[src/rtl/tdm_demux4.sv]
`default_nettype none
// ============================================================================
//  Module   : tdm_demux4
//  Brief    : Four-lane time-division demultiplexer. Tracks the slot index of
//             a slot-serialised stream, steers each valid beat into its lane,
//             and publishes a complete 4-lane frame over a valid/ready
//             handshake. A frame completing while the previous one is still
//             unconsumed is dropped and flagged on the sticky overflow output.
//  Options  : `define TDM_DEMUX4_SYNC_CHK_EN to resynchronise on a misaligned
//             frame_sync in COLLECT and pulse sync_err; otherwise sync_err is
//             tied low and frame_sync is only honoured while hunting.
//  Revision : 1.0 - initial release
// ============================================================================
module tdm_demux4 #(
    parameter int WIDTH = 1
) (
    input  logic                 clk,
    input  logic                 rst,
    input  logic [WIDTH-1:0]     din,
    input  logic                 din_valid,
    input  logic                 frame_sync,
    output logic [1:0]           sel,
    output logic [4*WIDTH-1:0]   dout,
    output logic                 out_valid,
    input  logic                 out_ready,
    output logic                 overflow,
    output logic                 sync_err
);

    typedef enum logic [0:0] {
        ST_HUNT    = 1'b0,
        ST_COLLECT = 1'b1
    } state_t;

    state_t                    state_q, state_d;
    logic [1:0]                sel_q, sel_d;
    // Lanes 0..2 of the frame under assembly; lane 3 is taken straight from
    // the completing beat, so it never needs a shadow register.
    logic [2:0][WIDTH-1:0]     shadow_q, shadow_d;
    logic [4*WIDTH-1:0]        dout_q, dout_d;
    logic                      out_valid_q, out_valid_d;
    logic                      overflow_q, overflow_d;
`ifdef TDM_DEMUX4_SYNC_CHK_EN
    logic                      sync_err_q, sync_err_d;
`endif

    // A new frame may load when the output slot is empty or being emptied now.
    logic                      can_load;
    assign can_load = !out_valid_q || out_ready;

    // Next-state computation: slot tracking, lane steering and frame publish.
    always_comb begin
        state_d     = state_q;
        sel_d       = sel_q;
        shadow_d    = shadow_q;
        dout_d      = dout_q;
        out_valid_d = out_valid_q;
        overflow_d  = overflow_q;
`ifdef TDM_DEMUX4_SYNC_CHK_EN
        sync_err_d  = 1'b0;
`endif

        // Handshake completes; a frame loading this same edge re-raises it.
        if (out_valid_q && out_ready) begin
            out_valid_d = 1'b0;
        end

        if (din_valid) begin
            if (state_q == ST_HUNT) begin
                // Only a frame_sync-qualified beat establishes alignment.
                if (frame_sync) begin
                    shadow_d[0] = din;
                    sel_d       = 2'd1;
                    state_d     = ST_COLLECT;
                end
            end else begin
`ifdef TDM_DEMUX4_SYNC_CHK_EN
                if (frame_sync && (sel_q != 2'd0)) begin
                    // Misaligned sync: abandon the partial frame and restart
                    // with this beat as slot 0.
                    sync_err_d  = 1'b1;
                    shadow_d[0] = din;
                    sel_d       = 2'd1;
                end else
`endif
                begin
                    case (sel_q)
                        2'd0:    shadow_d[0] = din;
                        2'd1:    shadow_d[1] = din;
                        2'd2:    shadow_d[2] = din;
                        default: begin
                            if (can_load) begin
                                dout_d      = {din, shadow_q[2], shadow_q[1], shadow_q[0]};
                                out_valid_d = 1'b1;
                            end else begin
                                overflow_d  = 1'b1;
                            end
                        end
                    endcase
                    // Free-running wrap 3 -> 0 keeps alignment without sync.
                    sel_d = sel_q + 2'd1;
                end
            end
        end
    end

    // State and output registers; reset takes effect without a clock edge.
    always_ff @(posedge clk or posedge rst) begin
        if (rst) begin
            state_q     <= ST_HUNT;
            sel_q       <= 2'd0;
            shadow_q    <= '0;
            dout_q      <= '0;
            out_valid_q <= 1'b0;
            overflow_q  <= 1'b0;
`ifdef TDM_DEMUX4_SYNC_CHK_EN
            sync_err_q  <= 1'b0;
`endif
        end else begin
            state_q     <= state_d;
            sel_q       <= sel_d;
            shadow_q    <= shadow_d;
            dout_q      <= dout_d;
            out_valid_q <= out_valid_d;
            overflow_q  <= overflow_d;
`ifdef TDM_DEMUX4_SYNC_CHK_EN
            sync_err_q  <= sync_err_d;
`endif
        end
    end

    assign sel       = sel_q;
    assign dout      = dout_q;
    assign out_valid = out_valid_q;
    assign overflow  = overflow_q;
`ifdef TDM_DEMUX4_SYNC_CHK_EN
    assign sync_err  = sync_err_q;
`else
    assign sync_err  = 1'b0;
`endif

endmodule
`default_nettype wire

[config.mk]
export PLATFORM = asap7
export DESIGN_NAME = tdm_demux4
export DESIGN_NICKNAME = d
export VERILOG_FILES = /design/src/rtl/tdm_demux4.sv
export SDC_FILE = /design/constraint.sdc
export NUM_CORES = 1
export LEC_CHECK = 0
export ABC_CLOCK_PERIOD_IN_PS = 250
export BUFFER_PORTS_ARGS = -buffer_cell BUFx3_ASAP7_75t_R
export CELL_PAD_IN_SITES_DETAIL_PLACEMENT = 0
export CELL_PAD_IN_SITES_GLOBAL_PLACEMENT = 1
export CORE_UTILIZATION = 44
export CORNER = BC
export CTS_CLUSTER_DIAMETER = 30
export DETAILED_ROUTE_END_ITERATION = 10
export GPL_ROUTABILITY_DRIVEN = 0
export PLACE_DENSITY = 0.94
export SYNTH_ARGS = -nofsm -noshare
export SYNTH_HDL_FRONTEND = slang
export SYNTH_SLANG_ARGS = --single-unit
[constraint.sdc]
# times in ps, capacitances in fF
create_clock -name clk -period 250 [get_ports clk]
set_input_delay 12.5 -clock clk [delete_from_list [all_inputs] [get_ports clk]]
set_output_delay 12.5 -clock clk [all_outputs]
set_load 2 [all_outputs]
==> results of run 1 <==
## final timing paths
kind                                start     endpoint  slack (ps)  depth (start not counted)
worst max-delay path            out_valid      dout[2]          86                          4
worst min-delay path            out_ready    out_valid           3                          3
worst max register to register  out_valid      dout[2]          86                          4
worst min register to register   overflow     overflow          44                          2
max in group asynchronous             rst  shadow_q[0]         229                          3
min in group asynchronous             rst       sel[1]           7                          3
## repair_timing
item                      4_1_cts  5_1_grt
hold buffers                    4        0
setup buffers                   0        0
resized for setup               0        0
hold endpoints to repair       18        0
## cell type report
type	count	share of cell area
inverters	14	0.0588
repair buffers	17	0.125
well taps	32	0.0818
clock buffers	3	0.0192
tie cells	13	0.0499
multi-input cells	30	0.266
flip-flops and latches	12	0.399
## through the flow
stage               total power, mW  setup slack [ps]  cells  cell area, µm²
floorplan                     0.249               103     73            9.26
global placement              0.283              93.4    114            10.9
detailed placement            0.286              90.0    114            10.9
CTS                           0.324              86.5    121            11.4
global route                  0.334              79.9    121            11.4
finish                        0.321              86.0    121            11.4
## critical path, delay by kind of cell (launching register included)
family / cells / cell delay [ps]
AO/OA/AOI/OAI: 1 / 17
flip-flops: 1 / 46
AND/OR/NAND/NOR: 3 / 86
## flip-flops by register name (all words and copies together) (netlist names)
name,count
overflow,1
shadow_q,3
state_q,1
sel,2
dout,4
out_valid,1
## power groups by stage
stage	logic (mW)	clock network (mW)	registers [mW]
floorplan	0.114	0	0.135
global placement	0.140	0	0.144
detailed placement	0.141	0	0.144
CTS	0.143	0.0382	0.143
global route	0.149	0.0407	0.144
finish	0.141	0.0380	0.142
## per-layer routing
metal  routed length (µm)  track usage  vias up
M7                      0            0        -
M6                      0            0        0
M1                      -            -      235
M3                     64       0.0865       25
M2                     48       0.0836      315
M5                      9       0.0359        0
M4                     10       0.0200       10
## cells in the final DEF (no fill, tap or decap), drive strengths merged
master / count
AND3: 3
TIELO: 1
AO31: 1
INV: 14
NOR2: 2
NAND2: 6
OA21: 7
OR5: 1
OAI21: 1
TIEHI: 12
BUF: 20
DFFASRHQN: 12
OR3: 1
AO21: 4
AOI21: 1
OR4: 1
AND4: 1
AO22: 1
## kinds of logic after synthesis
| logic type | after synthesis | share of synthesized area |
|---|---|---|
| buf+inv | 18 | 0.126 |
| compound gates | 15 | 0.189 |
| simple gates | 15 | 0.156 |
| flops | 12 | 0.518 |
| other cells | 2 | 0.00997 |
==> flow_summary.toml, run 1 <==
[outcome]
status = "completed"

[finish]
multi_input_area_um2 = 3.03
antennaDiodeCount = 0
fin_util = 0.596
fill_cells = 123
regArea_um2 = 4.55
area_delta_synth_final_pct = 29.9
drive_gt1_frac = 0.348
nets = 97

[logic_synthesis]
synthTopCellsByArea = "DFFASRHQNx1, OA21x2, NAND2x1, INVx1, AO21x1"
ys_types = 21
ys_top_cells_by_count = "DFFASRHQNx1, INVx1, OA21x2"
ys_ff_latch = 12
yosysTopAreaCell = "DFFASRHQNx1"
synthArstFlopShare = 1.00
synthCells = 62
yosysSeqAreaShare = 0.518
yosysMostFrequentCell = "DFFASRHQNx1"
synthFlopType = "DFFASRHQNx1"
synthesis.area_um2 = 8.78
synth_top_area_frac = 0.518
synth_warnings = 1
syn_area_per_cell_um2 = 0.142

[clocking]
htree_levels = 1
clock_sinks = 12
ctsLongestPathBuffers = 2
clk_pin_slew_ps = 16
numCtsBuffers = 3
clk_latency_ps = 30
cts_root_buffer = "BUFx2"
cts_tree = "built"

[route]
ant_nets = 0
vias = 585
vias_per_cell = 4.83
dr.pass1.iters = 1
drc = 0
routed_wl_um = 133
first_iter_violations = 0
wl_per_cell_um = 1.10

[die]
die_area_um2 = 41.8
die_w_um = 6.47
initial_core_util = 0.459
die_height_um = 6.47
fp-row-count = 16
io_pins = 15
core_area_um2 = 19.1

[place]
dp.final_hpwl_um = 107
port_buffers = 13

[power]
p_switching_mw = 0.109
p_per_area_mw_per_mm2 = 28200
cellInternalPower_mw = 0.212
power_frac_seq = 0.442
p_sw_frac = 0.340
peakVddDrop_uv = 6940
p_clk_frac = 0.118
leakage_nw = 5.06
combPwrFrac = 0.440

[critical_path]
cp.arrival_ps = 180
worstPathCellList = "NOR2x1 > OR5x1 > NAND2x1 > OA21x2"
critPathMaxStageDelay_ps = 55
setup.worst_path.end_class = "flip-flop"
path_class = "reg -> reg"
setup.worst_path.start_class = "flip-flop"
cp.required_ps = 266
critPathSlowestCell = "OR5x1"
path_max_fanout = 8

[timing]
whs_ps = 3.05
maxSlewViolCount = 0
max_slew_margin = 0.781
setup-violations-final = 0
finalHoldViolCount = 0
tightest_slew_ps = 70.1
period_needed_ps = 164
clock.fmax_ghz = 6.10
tns_ps = 0
finalCritPeriodShare = 0.656
rsz0062_at_grt = "no"
fin_worst_skew_ps = 2.17

[global_route]
grt.overflow.total = 0
grt_pass1_wl_um = 233
grt_start_max_net_pins = 13
grtUsageTotal = 0.0454
grt_pass1_vias = 569

[flow_run]
drv_cap = 0

[hold_path]
min_path_type = "in -> reg"
(Power assumes the default switching activity.)
==> run 2, diff against run 1 <==
ABC_CLOCK_PERIOD_IN_PS = 139   (was 250)
CORE_UTILIZATION = 37   (was 44)
PLACE_DENSITY = 0.86   (was 0.94)
clock period = 139 ps   (was 250 ps; I/O delays follow)
==> run 2 against run 1 <==
Net effect: the run now ends with setup timing unresolved; power grew 91%; combinational power grew 110%; critical path type unchanged; first-iteration DRC count grew 5; critical endpoint is now dout[3].
==> flow_summary.toml, run 2 (synthesis gave the netlist of run 1 again) <==
[critical_path]
path_max_fanout = 6
setup.worst_path.start_class = "flip-flop"
path_class = "reg -> reg"
crit_family = "simple AND/OR/NAND/NOR gates"
critical_path_buf_inv_count = 0
cp.arrival_ps = 161
worstPathCellList = "NOR2x1 > OR5x2 > NAND2x1 > OA21x2"
critPathMaxStageDelay_ps = 46
setup.worst_path.end_class = "flip-flop"
critPathSlowestCell = "OR5x2"
cp.required_ps = 156

[place]
dp_slack_ps = -10.1
port_buffers = 13
dp.cells = 123
dp.final_hpwl_um = 112

[finish]
layout_commonest_cell = "BUFx3"
antennaDiodeCount = 0
drive_gt1_frac = 0.444
final_cell_mix = "BUFx3, DFFASRHQNx1, TIEHIx1, INVx1, OA21x2"
nets = 107
largest_register_ffs = 4
area_delta_synth_final_pct = 42.7
stdcell_count = 133
fill_cells = 128

[timing]
finalHoldViolCount = 0
finalCritPeriodShare = 1.04
setup-violations-final = 4
setup_ws_ps = -4.92
rsz0062_at_grt = "yes"
whs_ps = 2.08
tightest_slew_ps = 71.9
max_slew_margin = 0.775
clock.fmax_ghz = 6.95
maxSlewViolCount = 0
fin_worst_skew_ps = 1.56
tns_ps = -18.5
period_needed_ps = 144

[route]
wl_per_cell_um = 1.09
vias = 648
first_iter_violations = 5
drc = 0
ant_nets = 0
top_layer_used = "M5"
dr.pass1.iters = 2
vias_per_cell = 4.87
routed_wl_um = 145
wl_m3_um = 67
wl_m4_um = 11
wl_m2_um = 63

[outcome]
violations = "setup timing"
status = "finished, violations left"

[clocking]
cts_root_buffer = "BUFx2"
htree_levels = 1
cts_tree = "built"
clock_sinks = 12
numCtsBuffers = 3
ctsLongestPathBuffers = 2
clk_pin_slew_ps = 15
clk_latency_ps = 29

[die]
initial_core_util = 0.398
die_height_um = 6.87
die_w_um = 6.87
core_area_um2 = 22.1
fp-row-count = 17
die_area_um2 = 47.2
io_pins = 15

[global_route]
grt_pass1_vias = 629
grt_start_max_net_pins = 13
grt_pass1_wl_um = 254
grt.overflow.total = 0
grtUsageTotal = 0.0414

[power]
peakVddDrop_uv = 15700
p_per_area_mw_per_mm2 = 48900
leakage_nw = 6.22

[hold_path]
min_path_type = "in -> async"

[flow_run]
drv_cap = 0
-- run 2: cell type report --
cell class	instances	area [µm²]	share of cell area
clock buffer	3	0.219	0.0175
inverter	14	0.714	0.0570
multi-input combinational	30	3.16	0.253
sequential	12	4.55	0.363
tap	34	0.991	0.0792
tie	13	0.569	0.0454
timing repair buffer	27	2.32	0.185
-- run 2: worst reg2reg max path: cells and delay by family, from the launching register on --
family,cells,stage delay [ps]
and+or+nand+nor,3,70
DFF,1,45
AOI/OAI and AO/OA,1,16
-- run 2: per-stage QoR --
step / cell area [µm²] / utilization / power [mW]
floorplan: 9.37 / - / 0.450
global placement: 11.7 / 0.529 / 0.531
detailed placement: 11.7 / 0.529 / 0.534
CTS: 12.3 / 0.559 / 0.611
global route: 12.5 / 0.568 / 0.633
finish: 12.5 / 0.568 / 0.612
-- run 2: per-layer routing --
metal | up-vias | GRT usage
M4 | 9 | 0.0180
M1 | 255 | -
M3 | 32 | 0.0766
M6 | 0 | 0
M5 | 0 | 0.0193
M2 | 352 | 0.0903
M7 | - | 0
-- run 2: timing repair --
action | 4_1_cts | 5_1_grt
hold buffers | 3 | 0
pin swaps | 1 | 4
cloned | 0 | 0
resized for setup | 3 | 1
endpoints found under the setup margin | 7 | 7
hold endpoints to repair | 19 | 0
setup buffers | 2 | 2
-- run 2: final timing paths --
path / from / endpoint / slack [ps] / cells after the start
setup / recovery: out_valid / dout[3] / -5 / 4
hold / removal: rst / dout[1] / 2 / 3
setup reg to reg: out_valid / dout[3] / -5 / 4
hold reg to reg: overflow / overflow / 44 / 2
max in group asynchronous: rst / sel[0] / 123 / 3
min in group clk: frame_sync / state_q / 2 / 3
-- run 2: power breakdown --
part	leakage, nW	internal [mW]	switching (mW)
Sequential	1.47	0.211	0.0310
Combinational	4.62	0.168	0.134
Clock	0.130	0.0292	0.0403
==> run 3, diff against run 2 <==
CTS_CLUSTER_DIAMETER = unset   (was 30)
RECOVER_POWER = 50   (was unset)
==> run 3 against run 2 <==
Net effect: the run still ends with setup timing unresolved; flip-flop and latch count stayed put; critical path depth stayed put; via count did not move; wire length unchanged; power about the same; utilization fell by 0.066 points; highest routed layer unchanged; non-clock buffer count unchanged; first-iteration DRC count is the same; worst setup slack unchanged; final area shrank 0.12%; die area did not move; largest cell class unchanged; critical path type unchanged.
==> flow_summary.toml, run 3 (synthesis gave the netlist of run 1 again) <==
[outcome]
status = "finished, violations left"
violations = "setup timing"

[route]
top_layer_used = "M5"
first_iter_violations = 5
ant_nets = 0
wl_m4_um = 11
wl_per_cell_um = 1.09
wl_m2_um = 63
dr.pass1.iters = 2
wl_m3_um = 67
routed_wl_um = 145
vias = 648
vias_per_cell = 4.87
drc = 0

[critical_path]
critPathMaxStageDelay_ps = 46
setup.worst_path.end_class = "flip-flop"
cp.required_ps = 156
worstPathCellList = "NOR2x1 > OR5x2 > NAND2x1 > OA21x2"
setup.worst_path.start_class = "flip-flop"
path_max_fanout = 6
cp.arrival_ps = 161
critPathSlowestCell = "OR5x2"
path_class = "reg -> reg"

[timing]
fin_worst_skew_ps = 1.56
maxSlewViolCount = 0
max_slew_margin = 0.775
finalCritPeriodShare = 1.04
setup-violations-final = 4
whs_ps = 2.15
finalHoldViolCount = 0
tightest_slew_ps = 72.0
rsz0062_at_grt = "yes"
period_needed_ps = 144
clock.fmax_ghz = 6.95
setup_ws_ps = -4.92

[die]
die_area_um2 = 47.2
initial_core_util = 0.398
die_w_um = 6.87
die_height_um = 6.87
io_pins = 15
core_area_um2 = 22.1
fp-row-count = 17

[finish]
largest_register_ffs = 4
multi_input_area_um2 = 3.16
layout_commonest_cell = "BUFx3"
nets = 107
fill_cells = 127
drive_gt1_frac = 0.444
regArea_um2 = 4.55
stdcell_count = 133
final_cell_mix = "BUFx3, DFFASRHQNx1, TIEHIx1, INVx1"
fin_util = 0.567
design_area_um2 = 12.5
area_delta_synth_final_pct = 42.5
antennaDiodeCount = 0

[flow_run]
drv_cap = 0

[place]
port_buffers = 13
dp.final_hpwl_um = 112
dp_slack_ps = -10.1
placed_area_um2 = 11.7
dp.cells = 123

[power]
peakVddDrop_uv = 15700
p_per_area_mw_per_mm2 = 48900
leakage_nw = 6.20

[hold_path]
min_path_type = "in -> reg"

[global_route]
grt_pass1_vias = 629
grtUsageTotal = 0.0414
grt.overflow.total = 0
grt_pass1_wl_um = 254
grt_start_max_net_pins = 13

[clocking]
cts_tree = "built"
clk_pin_slew_ps = 15
ctsLongestPathBuffers = 2
clock_sinks = 12
clk_latency_ps = 29
numCtsBuffers = 3
htree_levels = 1
cts_root_buffer = "BUFx2"
## run 3: changes by cell type in the layout (fill, tap and decap cells not counted)
cell / previous run / this run
BUFx2: 6 / 7
BUFx3: 24 / 23
## run 3: layer usage
layer / GRT usage / vias to the layer above
M7: 0 / -
M6: 0 / 0
M5: 0.0193 / 0
M4: 0.0180 / 9
M3: 0.0766 / 32
M2: 0.0903 / 352
M1: - / 255
## run 3: power breakdown
part / switching [mW] / leakage (nW) / internal (mW)
clock network: 0.0403 / 0.130 / 0.0292
logic: 0.133 / 4.60 / 0.168
registers: 0.0310 / 1.47 / 0.211
total: 0.205 / 6.20 / 0.407
## run 3: worst paths after layout
check | from | endpoint | slack, ps | depth (start not counted)
worst max-delay path | out_valid | dout[3] | -5 | 4
max in group asynchronous | rst | sel[0] | 122 | 3
min in group asynchronous | rst | dout[1] | 3 | 3
worst max register to register | out_valid | dout[3] | -5 | 4
worst min register to register | overflow | overflow | 44 | 2
worst min-delay path | frame_sync | state_q | 2 | 3
## run 3: layout make-up
type	instances	area share
Sequential cell	12	0.364
Inverter	14	0.0571
Tap cell	34	0.0793
Multi-Input combinational cell	30	0.253
Timing Repair Buffer	27	0.184
Tie cell	13	0.0455
Clock buffer	3	0.0175
## run 3: metrics by stage
stage	TNS (ps)	total power, mW
3_3_place_gp	-34.3	0.531
4_1_cts	-18.0	0.611
5_1_grt	-32.2	0.633
3_5_place_dp	-39.4	0.534
2_1_floorplan	-18.1	0.450
6_report	-18.5	0.612
## run 3: repair_timing
action | CTS | global route
hold endpoints to repair | 19 | 0
setup buffers | 2 | 2
setup endpoints to repair | 7 | 7
pin swaps | 1 | 4
hold buffers | 3 | 0
resized for setup | 3 | 1
## run 3: critical path, delay by kind of cell, from the launching register on
kind             cells  cell delay, ps
AND/OR/NAND/NOR      3              69
flip-flops           1              45
AO/OA/AOI/OAI        1              16
